==> config.mk <==
export PLATFORM = asap7
export DESIGN_NAME = instr_fetch_queue
export DESIGN_NICKNAME = d
export VERILOG_FILES = /design/src/rtl/fetch_pkg.sv /design/src/rtl/fetch_fifo.sv /design/src/rtl/instr_fetch_queue.sv
export SDC_FILE = /design/constraint.sdc
export NUM_CORES = 1
export LEC_CHECK = 0
export BUFFER_PORTS_ARGS = -buffer_cell BUFx2_ASAP7_75t_R
export CAP_MARGIN = 20
export CORE_MARGIN = 1.2
export CORE_UTILIZATION = 31
export CORNER = TC
export DETAILED_ROUTE_END_ITERATION = 10
export PLACE_DENSITY = 0.58
export SYNTH_ARGS = -nofsm -noshare
export SYNTH_HDL_FRONTEND = slang
export SYNTH_HIERARCHICAL = 1
export SYNTH_MINIMUM_KEEP_SIZE = 0
export SYNTH_SLANG_ARGS = --single-unit
==> constraint.sdc <==
# times in ps, capacitances in fF
create_clock -name clk -period 385 [get_ports clk]
set_input_delay 19.25 -clock clk [delete_from_list [all_inputs] [get_ports clk]]
set_output_delay 19.25 -clock clk [all_outputs]
set_load 2 [all_outputs]
==> src/rtl/fetch_pkg.sv <==
// Shared constants and the default-width queue entry layout for the
// instruction fetch front-end.
package fetch_pkg;

  localparam int PC_STEP     = 4;
  localparam int PC_LSB_MASK = 3;

  typedef struct packed {
    logic [31:0] instr;
    logic [31:0] pc;
  } fetch_entry_t;

endpackage

==> src/rtl/fetch_fifo.sv <==
// Small synchronous in-order FIFO with flush. Output is the registered head
// entry; it reads as zero while the FIFO is empty.
module fetch_fifo #(
  parameter int DEPTH = 4,
  parameter int WIDTH = 64
) (
  input  logic                   clk,
  input  logic                   rst,
  input  logic                   push,
  input  logic                   pop,
  input  logic                   flush,
  input  logic [WIDTH-1:0]       din,
  output logic [WIDTH-1:0]       dout,
  output logic                   empty,
  output logic [$clog2(DEPTH):0] count
);

  localparam int PW = $clog2(DEPTH);
  localparam int CW = PW + 1;

  logic [WIDTH-1:0] mem_q [DEPTH];
  logic [WIDTH-1:0] mem_d [DEPTH];
  logic [PW-1:0]    wr_ptr_q, wr_ptr_d;
  logic [PW-1:0]    rd_ptr_q, rd_ptr_d;
  logic [CW-1:0]    count_q, count_d;

  always_comb begin
    mem_d    = mem_q;
    wr_ptr_d = wr_ptr_q;
    rd_ptr_d = rd_ptr_q;
    count_d  = count_q;
    if (flush) begin
      wr_ptr_d = '0;
      rd_ptr_d = '0;
      count_d  = '0;
    end else begin
      if (push) begin
        mem_d[wr_ptr_q] = din;
        wr_ptr_d        = wr_ptr_q + PW'(1);
      end
      if (pop) begin
        rd_ptr_d = rd_ptr_q + PW'(1);
      end
      count_d = count_q + CW'(push) - CW'(pop);
    end
  end

  always_ff @(posedge clk or negedge rst) begin
    if (!rst) begin
      mem_q    <= '{default: '0};
      wr_ptr_q <= '0;
      rd_ptr_q <= '0;
      count_q  <= '0;
    end else begin
      mem_q    <= mem_d;
      wr_ptr_q <= wr_ptr_d;
      rd_ptr_q <= rd_ptr_d;
      count_q  <= count_d;
    end
  end

  assign empty = (count_q == '0);
  assign count = count_q;
  assign dout  = empty ? '0 : mem_q[rd_ptr_q];

  // Upstream credit accounting must never let a push land on a full queue.
  push_not_full_a: assert property (@(posedge clk) disable iff (!rst)
    (push && !flush && !pop) |-> (count_q < CW'(DEPTH)));

endmodule

==> src/rtl/instr_fetch_queue.sv <==
// Fetch front-end: owns the PC, issues sequential word reads under a credit
// limit, buffers responses in order and flushes on branch redirect.
module instr_fetch_queue
  import fetch_pkg::*;
#(
  parameter int               ADDR_W   = 32,
  parameter int               DATA_W   = 32,
  parameter int               DEPTH    = 4,
  parameter logic [ADDR_W-1:0] RESET_PC = '0
) (
  input  logic              clk,
  input  logic              rst,
  output logic              imem_req,
  output logic [ADDR_W-1:0] imem_addr,
  input  logic              imem_rvalid,
  input  logic [DATA_W-1:0] imem_rdata,
  input  logic              redirect_valid,
  input  logic [ADDR_W-1:0] redirect_pc,
  output logic              if_valid,
  output logic [DATA_W-1:0] if_instr,
  output logic [ADDR_W-1:0] if_pc,
  input  logic              if_ready
);

  localparam int CW = $clog2(DEPTH) + 1;

  typedef struct packed {
    logic [DATA_W-1:0] instr;
    logic [ADDR_W-1:0] pc;
  } entry_t;

  logic              started_q, started_d;
  logic [ADDR_W-1:0] fetch_pc_q, fetch_pc_d;
  logic [ADDR_W-1:0] resp_pc_q, resp_pc_d;
  logic [CW-1:0]     outstanding_q, outstanding_d;
  logic [CW-1:0]     drop_cnt_q, drop_cnt_d;

  logic [CW-1:0]     occupancy;
  logic [CW:0]       credit_used;
  logic              fifo_empty;
  logic              push, pop, resp_drop;
  logic [ADDR_W-1:0] redirect_target;
  entry_t            push_entry, head_entry;

  assign redirect_target = redirect_pc & ~ADDR_W'(PC_LSB_MASK);
  assign credit_used     = {1'b0, occupancy} + {1'b0, outstanding_q};

  // started_q keeps imem_req low while in reset and for the first cycle after.
  assign imem_req  = started_q && !redirect_valid && (credit_used < (CW+1)'(DEPTH));
  assign imem_addr = fetch_pc_q;

  assign resp_drop = imem_rvalid && (drop_cnt_q != '0);
  assign push      = imem_rvalid && (drop_cnt_q == '0) && !redirect_valid;
  assign if_valid  = !fifo_empty && !redirect_valid;
  assign pop       = if_valid && if_ready;

  assign push_entry = '{instr: imem_rdata, pc: resp_pc_q};
  assign if_instr   = head_entry.instr;
  assign if_pc      = head_entry.pc;

  always_comb begin
    started_d     = 1'b1;
    outstanding_d = outstanding_q + CW'(imem_req) - CW'(imem_rvalid);
    drop_cnt_d    = drop_cnt_q - CW'(resp_drop);
    fetch_pc_d    = imem_req ? fetch_pc_q + ADDR_W'(PC_STEP) : fetch_pc_q;
    resp_pc_d     = push ? resp_pc_q + ADDR_W'(PC_STEP) : resp_pc_q;
    if (redirect_valid) begin
      fetch_pc_d = redirect_target;
      resp_pc_d  = redirect_target;
      // The in-flight count already includes responses still marked for
      // dropping, so every surviving in-flight response becomes stale.
      drop_cnt_d = outstanding_q - CW'(imem_rvalid);
    end
  end

  always_ff @(posedge clk or negedge rst) begin
    if (!rst) begin
      started_q     <= 1'b0;
      fetch_pc_q    <= RESET_PC;
      resp_pc_q     <= RESET_PC;
      outstanding_q <= '0;
      drop_cnt_q    <= '0;
    end else begin
      started_q     <= started_d;
      fetch_pc_q    <= fetch_pc_d;
      resp_pc_q     <= resp_pc_d;
      outstanding_q <= outstanding_d;
      drop_cnt_q    <= drop_cnt_d;
    end
  end

  fetch_fifo #(
    .DEPTH (DEPTH),
    .WIDTH ($bits(entry_t))
  ) u_fifo (
    .clk   (clk),
    .rst   (rst),
    .push  (push),
    .pop   (pop),
    .flush (redirect_valid),
    .din   (push_entry),
    .dout  (head_entry),
    .empty (fifo_empty),
    .count (occupancy)
  );

endmodule

* Word-level counts from Yosys, hierarchy flattened
Cells that the tools add are included.
** Word-level totals
- Register bits after elaboration :: 334
- Bits of input ports :: 69
- Output and inout bits :: 98
- Logic and storage cells :: 64
** Operators by class
- Add/sub/neg operators :: 11
- Magnitude comparators :: 4
- Mux-type cells :: 17
- Bitwise gates (word level) :: 3
- Reductions and logical operators :: 17
** Operators with widths (count)
- bitwise mux 256 bit :: 1
- 2-to-1 mux 64 bit :: 4
- binary-select mux 64 bit (select 2 bit) :: 1
- demux 64 bit (select 2 bit) :: 1
- 2-to-1 mux 32 bit :: 4
- adder 32 x 3 -> 32 bit, second input constant :: 2
- subtractor 3 x 1 -> 3 bit :: 4
- logical AND 1 bit :: 8
- 2-to-1 mux 2 bit :: 4
- adder 3 x 1 -> 3 bit :: 2
- >= comparator 3 bit, second input constant :: 2
- logical NOT 3 bit :: 2
- 2-to-1 mux 3 bit :: 2
- NOT 2 -> 3 bit :: 2
- nonzero test 2 bit :: 3
- adder 2 x 1 -> 2 bit, second input constant :: 2
- adder 3 x 3 -> 4 bit :: 1
- < comparator 4 x 3 -> 1 bit, second input constant :: 1
- < comparator 3 x 1 -> 1 bit, second input constant :: 1
- nonzero test 3 bit :: 1
- logical NOT 1 bit :: 2
- AND reduction 2 bit :: 1
- NOT 1 bit :: 1

* Logic depth before layout (Yosys ltp)
Gate-level depths: netlist (run 1).
- Depth after elaboration :: 6
- Mapped depth :: 12
- Depth with buffers taken out :: 11

* Hierarchy
Netlist (run 1), hierarchy kept.
** By module, submodules not included
- fetch_fifo :: times used 1, cells an instance 1576, area each 219.619 sq um, seq. area each 99.698 sq um
- instr_fetch_queue :: times used 1, cells an instance 474, area each 63.467 sq um, seq. area each 25.398 sq um

* Worst setup path after synthesis (run 1)
No wires, ideal clock.
- Path kind :: register -> register
- Start point :: register u_fifo.count_q[1], in the netlist u_fifo/count[1]
- End point :: register u_fifo.count_q[2], in the netlist u_fifo/count[2]
- Data arrival time :: 361.1 ps
- Required time :: 366.3 ps
- Slack :: 5.2 ps
- Cell stages (with the launch flop) :: 13
- Path through :: DFFASRHQNx1 > INVx1 > OR3x1 > BUFx2 > INVx1 > NOR2x1 > AND2x2 > XNOR2x2 > NAND2x1 > FAx1 > XNOR2x2 > XNOR2x2 > AND2x2
** On the way
- Cells in the longest elaborated chain, start to end :: 6
- Elaborated cells on any way between the ends :: 7
** Ends and longest elaborated chain
- start, declared :: RTL line fetch_fifo.sv:25 : logic [CW-1:0] count_q, count_d;
- start signal, assigned :: RTL line fetch_fifo.sv:58 : count_q <= count_d;
- logical NOT 3 bit :: RTL line fetch_fifo.sv:62 : assign empty = (count_q == '0);
- via fifo_empty :: RTL line instr_fetch_queue.sv:40 : logic fifo_empty;
- logical NOT 1 bit :: RTL line instr_fetch_queue.sv:54 : assign if_valid = !fifo_empty && !redirect_valid;
- logical AND 1 bit :: RTL line instr_fetch_queue.sv:54
- via if_valid :: RTL line instr_fetch_queue.sv:19 : output logic if_valid,
- logical AND 1 bit :: RTL line instr_fetch_queue.sv:55 : assign pop = if_valid && if_ready;
- via pop :: RTL line instr_fetch_queue.sv:41 : logic push, pop, resp_drop;
- subtractor 3 x 1 -> 3 bit :: RTL line fetch_fifo.sv:44 : count_d = count_q + CW'(push) - CW'(pop);
- 2-to-1 mux 3 bit :: RTL line fetch_fifo.sv:32 : if (flush) begin
- via u_fifo.count_d[2] :: RTL line fetch_fifo.sv:25
The timed path passes the listed nets, and every way through them passes these cells.
A chain may end at the register's enable or synchronous reset.

* Final worst setup path (run 1)
- Start point :: register u_fifo.rd_ptr_q[0]
- End point :: output port if_instr[27]
** On the way
- Cells in the longest elaborated chain, start to end :: 5
** Ends and longest elaborated chain
- start, declared :: RTL line fetch_fifo.sv:24 : logic [PW-1:0] rd_ptr_q, rd_ptr_d;
- start signal, assigned :: RTL line fetch_fifo.sv:57 : rd_ptr_q <= rd_ptr_d;
- NOT 2 -> 3 bit (implied by the code) :: RTL line fetch_fifo.sv:64 : assign dout = empty ? '0 : mem_q[rd_ptr_q];
- binary-select mux 64 bit (select 2 bit) :: RTL line fetch_fifo.sv:64
- 2-to-1 mux 64 bit (implied by the code) (2 in a row) :: RTL line fetch_fifo.sv:64
- 2-to-1 mux 64 bit :: RTL line fetch_fifo.sv:64
- end, declared :: RTL line instr_fetch_queue.sv:20 : output logic [DATA_W-1:0] if_instr,
No other way between the ends. The select of a mux whose other input is x is not followed.

==> metrics.md, run 1 <==
| Metric | Value |
|---|---|
| Count of final hold-check violations | `0` |
| Grt ovf | `0` |
| DR WL/cell | `2.708 um` |
| Hpwl dp | `4.412 mm` |
| Worst-Margin Slew | `360.7 ps` |
| DRT Wirelength | `7.841 mm` |
| Largest delay share family, worst path | `compound AO/OA/AOI/OAI gates` |
| GP Congestion | `0.5453` |
| Ports | `167` |
| Cells after Synth | `2050` |
| Mean area per synthesized cell | `0.1381 um2` |
| Final cell count without fillers | `2895` |
| # rows | `111` |
| Die area | `0.001064 mm2` |
| Placed cell count | `2658` |
| # diodes | `0` |
| Layout area overhead | `15.77%` |
| Worst hold slack | `3.641 ps` |
| Core area | `903.1 um2` |
| Hold/Removal Path Class | `in -> async` |
| Max-slew violation count | `52` |
| CTS Buffer Depth | `3` |
| Fillers | `4293` |
| Critical path required time | `366 ps` |
| Fraction of layout cells with a size suffix above 1 | `0.3550` |
| RSZ-0062 raised after global routing | `true` |
| Sum of negative setup slack | `-77.31 ps` |
| Outcome | `complete, but fails checks` |
| Vias in the first global route | `20485` |
| Worst Skew | `8.456 ps` |
| Crit start category | `flop` |
| VDD IR-drop max | `4.897 mV` |
| Total number of vias | `23052` |
| P per Cell Area | `8974 mW/mm2` |
| Worst skew pair latency | `93 ps` |
| Drt pass-1 iters | `4` |
| Final period utilization | `1.041` |
| M2 WL | `3.056 mm` |
| Fmax achieved | `2495 MHz` |
| Iter 0 DRT Violations | `790` |
| First-pass GRT wire length | `11.74 mm` |
| Clk slew on worst S/H paths | `17 ps` |
| Slew HR | `-0.1271` |
| Chip Height | `32.62 um` |
| Fraction of registers with async set/reset | `1.000` |
| Syn Std Cell Area | `283.1 um2` |
| Die width | `32.62 um` |
| Predominant post-synthesis flop cell | `DFFASRHQNx1` |
| YS warnings | `33` |
| CTS Root Cell | `BUFx8` |
| Num CTS Buffers | `21` |
| Sequential fraction of the synthesis area | `0.4419` |
| Routed Antenna Nets | `0` |
| Clock tree sinks | `330` |
| Worst slack, placed | `32.66 ps` |
| Final core utilization | `0.3629` |
| Synth unique cells | `42` |
| Slowest cell on crit path | `OA211x2` |
| WP data arrival | `382 ps` |
| Fin worst setup slack | `-15.87 ps` |
| CP Cell Sequence | `BUFx3, BUFx24, OA211x2, OA21x2, BUFx2` |
| Crit Path Max Fanout | `61` |
| Largest net degree at the start of global routing | `194` |
| Crit-path max cell delay | `68 ps` |
| Violated checks | `max-slew violations, negative setup slack` |
| Total track usage | `0.08434` |
| Final Cell Area | `327.7 um2` |
| Final setup violation count | `8` |
| Port Buffers | `162` |
| CP Buf/Inv Count | `3` |
| Design Power | `2.941 mW` |
| Yosys reg bits | `330` |
| Cell area after placement | `303.8 um2` |
| Initial Util | `0.3135` |
| Tmin final | `400.9 ps` |
| NumNets Final | `2677` |
| H-Tree Depth | `1` |
| CTS tree | `built` |
| DR vias/cell | `7.963` |
| Drt drc | `0` |
| Commonest cells after routing, fill and taps aside | `BUFx2, INVx1, TIEHIx1, DFFASRHQNx1, AND5x1` |
| Max_cap viols | `0` |
| Highest routed layer | `M5` |
| Commonest non-fill, non-tap cell in the layout | `BUFx2` |
| Worst setup EP type | `output pin` |
| Leakage | `246.4 nW` |
| Setup CP Type | `reg -> out` |
| Routed M3 length | `3.769 mm` |
| M4 wire len | `907 um` |
sequential cells by signal, indices dropped and copies added, names as in the netlist:
register and cells:
u_fifo/mem_q 256, imem_addr 30, resp_pc_q 30, drop_cnt_q 3, outstanding_q 3, u_fifo/count 3, u_fifo/rd_ptr_q 2, u_fifo/wr_ptr_q 2
started_q 1
timing repair:
item	in CTS	in global routing
hold buffers	198	1
endpoints found under the hold margin	324	1
pin swaps	0	21
setup endpoints to repair	65	57
cloned	0	1
setup buffers	1	2
power by group:
group / internal [mW] / switching (mW) / total (mW)
Sequential: 0.872 / 0.109 / 0.981
Clock: 0.411 / 0.376 / 0.787
Combinational: 0.560 / 0.612 / 1.17
Total: 1.84 / 1.10 / 2.94
tightest hold or removal path, cell delays in order:
cell and delay, ps:
BUFx2 13, BUFx2 15, BUFx2 16, BUFx8 27, BUFx10 34
final timing paths:
kind / start / to / slack [ps] / cells past startpoint
max in group asynchronous: rst / u_fifo/mem_q[6] / 297 / 5
min in group clk: redirect_pc[6] / imem_addr[6] / 5 / 5
min reg2reg: u_fifo/mem_q[223] / u_fifo/mem_q[223] / 61 / 1
max: u_fifo/rd_ptr_q[0] / if_instr[27] / -16 / 5
min: rst / u_fifo/mem_q[154] / 4 / 5
max reg2reg: resp_pc_q[2] / resp_pc_q[27] / 10 / 7
per-layer routing:
metal	up-vias	track usage
M1	8054	-
M2	13129	0.2116
M3	1775	0.1705
M4	94	0.02081
M5	0	0.007566
M6	0	0
M7	-	0
synth_stat cells, drive strengths merged, types with 5 or more instances:
library cell,instances,area (um2)
OR2,19,1.662
AO32,11,1.283
XNOR2,30,4.928
OAI21,12,1.400
AO221,14,2.041
AOI21,5,0.5832
INV,339,14.93
AO22,7,0.9623
OR3,28,2.464
NAND2,142,12.42
NOR2,13,1.137
AND3,10,0.8748
OA211,132,15.40
DFFASRHQN,330,125.1
AO21,245,23.17
AND4,10,1.021
AND5,197,22.98
AND2,34,2.974
BUF,218,19.93
OR5,73,8.515
OA21,133,13.57
OR4,33,3.368
kinds of logic after synthesis:
logic type      count (synthesis)  synth area share
compound gates                565            0.2105
xor+xnor                       31           0.01797
fa+ha+maj                       2          0.001442
buf+inv                       557            0.1231
flops                         330            0.4419
other cells                     3         0.0004635
simple gates                  562            0.2045
final cells by class:
cell class / count / area, um2 / share of cell area
timing repair buffer: 413 / 33.15 / 0.1012
clock buffer: 31 / 7.567 / 0.02309
multi-input combinational: 1160 / 123.3 / 0.3762
sequential: 330 / 125.1 / 0.3817
tap: 278 / 8.106 / 0.02474
clock inverter: 3 / 0.5832 / 0.001780
inverter: 339 / 15.00 / 0.04578
tie: 341 / 14.92 / 0.04551
(Power assumes the default switching activity.)
==> run 2: changes to the inputs <==
--- a/config.mk
+++ b/config.mk
@@ -7,6 +7,7 @@
 export LEC_CHECK = 0
 export BUFFER_PORTS_ARGS = -buffer_cell BUFx2_ASAP7_75t_R
 export CAP_MARGIN = 20
+export CORE_ASPECT_RATIO = 2
 export CORE_MARGIN = 1.2
 export CORE_UTILIZATION = 31
 export CORNER = TC
==> run 2 against run 1 <==
  * The flow now finishes without violations
  * Routed wire length rose by 2.5%
  * Largest cell class unchanged
  * Die area increased by 0.82%
  * Power is 1.5% lower
  * Sequential cell count did not move
  * Global-route usage rose by 0.066 points
  * Final area rose by 0.80%
  * Register-to-register slack better by 12 ps
  * Count of clock-buffer cells in the layout is 7 lower
==> metrics.md, run 2 (synthesis results as in run 1) <==
| Metric | Value |
|---|---|
| CP Capture Point | `if_instr[4]` |
| NumNets Final | `2693 (+0.60%)` |
| Hpwl dp | `4.598 mm (+4.2%)` |
| Leakage | `251.0 nW (+1.9%)` |
| Num CTS Buffers | `18 (-14%)` |
| Layout area overhead | `16.69%` |
| WP data arrival | `357 ps (-25 ps)` |
| Gr busiest metal | `M3` |
| Worst reg-to-reg setup slack | `21 ps (+12 ps)` |
| Fin worst setup slack | `8.986 ps (+24.85 ps)` |
| Routing usage on M3 | `0.2006 (+0.03010)` |
| Final period utilization | `0.9767 (-0.06455)` |
| Slew HR | `0.2252 (+0.3523)` |
| Area taken by multi-input logic gates | `123.1 um2 (-0.12%)` |
| DR WL/cell | `2.727 um (+0.69%)` |
| Clock tree sinks | `330 (unchanged)` |
| CTS Root Cell | `BUFx8` |
| Final Cell Area | `330.3 um2 (+0.80%)` |
| Reg2reg end | `u_fifo/count[2]` |
| Max FFs per register | `256 (unchanged)` |
| Final setup violation count | `0 (-8)` |
| Worst slack, placed | `32.09 ps (-0.5743 ps)` |
| Commonest cells after routing, fill and taps aside | `BUFx2, INVx1, TIEHIx1, DFFASRHQNx1, AND5x1` |
| Die width | `23.77 um (-27%)` |
| Drt drc | `0 (unchanged)` |
| Largest net degree at the start of global routing | `140 (-28%)` |
| Fmax achieved | `2659 MHz (+6.6%)` |
| Final cell count without fillers | `2946 (+1.8%)` |
| Total track usage | `0.08500 (+0.0006603)` |
| Seq. cell area | `125.1 um2 (unchanged)` |
| R2R Path Start | `u_fifo/count[0]` |
| Crit start category | `flop` |
| H-Tree Depth | `1 (unchanged)` |
| Worst skew pair latency | `96 ps (+3 ps)` |
| Worst-Margin Slew | `247.9 ps (-112.7 ps)` |
| Drt pass-1 iters | `4 (unchanged)` |
| GP Congestion | `0.5399 (-0.99%)` |
| Worst Skew | `12.70 ps (+4.247 ps)` |
| Iter 0 DRT Violations | `591 (-25%)` |
| Total number of vias | `22752 (-1.3%)` |
| Crit path from | `u_fifo/rd_ptr_q[0]` |
| Tmin final | `376.0 ps (-24.85 ps)` |
| Placed cell count | `2694 (+1.4%)` |
| Ports | `167 (unchanged)` |
| Initial Util | `0.3139 (+0.0004053)` |
| Grt ovf | `0 (unchanged)` |
| Routed Antenna Nets | `0 (unchanged)` |
| CTS Buffer Depth | `3 (unchanged)` |
| Setup CP Type | `reg -> out` |
| Count of final hold-check violations | `0 (unchanged)` |
| VDD IR-drop max | `6.238 mV (+27%)` |
| Worst setup EP type | `output pin` |
| Chip Height | `45.13 um (+38%)` |
| CTS tree | `built` |
| Reg2reg path depth | `11 (+4)` |
| Outcome | `finished, final reports clean` |
| Fraction of layout cells with a size suffix above 1 | `0.3579 (+0.002916)` |
| First-pass GRT wire length | `11.82 mm (+0.70%)` |
| DRT Wirelength | `8.034 mm (+2.5%)` |
| Max-slew violation count | `0 (-100%)` |
| Worst hold slack | `2.159 ps (-1.482 ps)` |
| Cell area after placement | `305.1 um2 (+0.42%)` |
| Core area | `901.9 um2 (-0.13%)` |
| Fillers | `4182 (-2.6%)` |
| Vias in the first global route | `21016 (+2.6%)` |
| Design Power | `2.896 mW (-1.5%)` |
| M2 GRT Util | `0.1777 (-0.03398)` |
| # diodes | `0 (unchanged)` |
| Commonest non-fill, non-tap cell in the layout | `BUFx2` |
| Die area | `0.001073 mm2 (+0.82%)` |
| Clk slew on worst S/H paths | `19 ps (+2 ps)` |
| M4 usage | `0.01533 (-0.005475)` |
| Hold/Removal Path Class | `in -> async` |
| DR vias/cell | `7.723 (-3.0%)` |
| # rows | `157 (+41%)` |
| Critical path required time | `366 ps (about the same)` |
| Port Buffers | `162 (unchanged)` |
| Largest Register | `u_fifo/mem_q` |
| Max_cap viols | `0 (unchanged)` |
| P per Cell Area | `8766 mW/mm2 (-2.3%)` |
| Crit Path Max Fanout | `19 (-69%)` |
[run 2: changes by cell type in the layout (fill, tap and decap cells not counted), moves of 2 or more]
cell	delta
INVx6	-2
NAND2x1	+3
BUFx8	+3
INVx4	+2
BUFx3	+2
BUFx2	+5
NAND2x2	-3
[run 2: metrics by stage]
stage | setup TNS [ps] | util
6_report | 0 | 0.3663
4_1_cts | 0 | 0.3638
5_1_grt | -4.639 | 0.3663
2_1_floorplan | 0 | -
3_5_place_dp | 0 | 0.3383
3_3_place_gp | 0 | 0.3383
[run 2: layout make-up]
cell class | instances | share of cell area
clock buffer | 24 | 0.01911
clock inverter | 6 | 0.003134
inverter | 339 | 0.04542
multi-input combinational | 1160 | 0.3728
sequential | 330 | 0.3787
tap | 314 | 0.02772
tie | 341 | 0.04515
timing repair buffer | 432 | 0.1080
[run 2: power breakdown]
group | switching, mW | leakage [nW] | internal [mW]
clock | 0.374 | 10.5 | 0.353
combinational | 0.618 | 191 | 0.572
sequential | 0.108 | 49.9 | 0.870
total | 1.10 | 251 | 1.80
[run 2: critical path: stages (launching register included)]
cell and delay, ps:
DFFASRHQNx1 76, BUFx10 37, BUFx12f 31, NAND2x1 13, OA211x2 36, OA21x2 25
BUFx2 22
[run 2: metal layers]
| metal | vias to the layer above | wire length [um] |
|---|---|---|
| M6 | 0 | 0 |
| M2 | 12911 | 2691 |
| M1 | 8084 | - |
| M5 | 0 | 143 |
| M3 | 1647 | 4434 |
| M7 | - | 0 |
| M4 | 110 | 765 |
[run 2: worst min-delay path by stage]
stage	slack (ps)	end	startpoint
2_1_floorplan	-2	drop_cnt_q[0]	rst
3_3_place_gp	41	u_fifo/mem_q[211]	rst
3_5_place_dp	39	u_fifo/mem_q[212]	rst
4_1_cts	0.002	u_fifo/mem_q[161]	imem_rdata[1]
5_1_grt	0.9	u_fifo/mem_q[186]	imem_rdata[26]
6_report	2	u_fifo/mem_q[131]	rst
[run 2: what timing repair did]
item,4_1_cts,5_1_grt
endpoints found under the setup margin,65,60
pin swaps,0,16
setup buffers,0,8
endpoints found under the hold margin,271,0
hold buffers,208,0
gates cloned,0,6
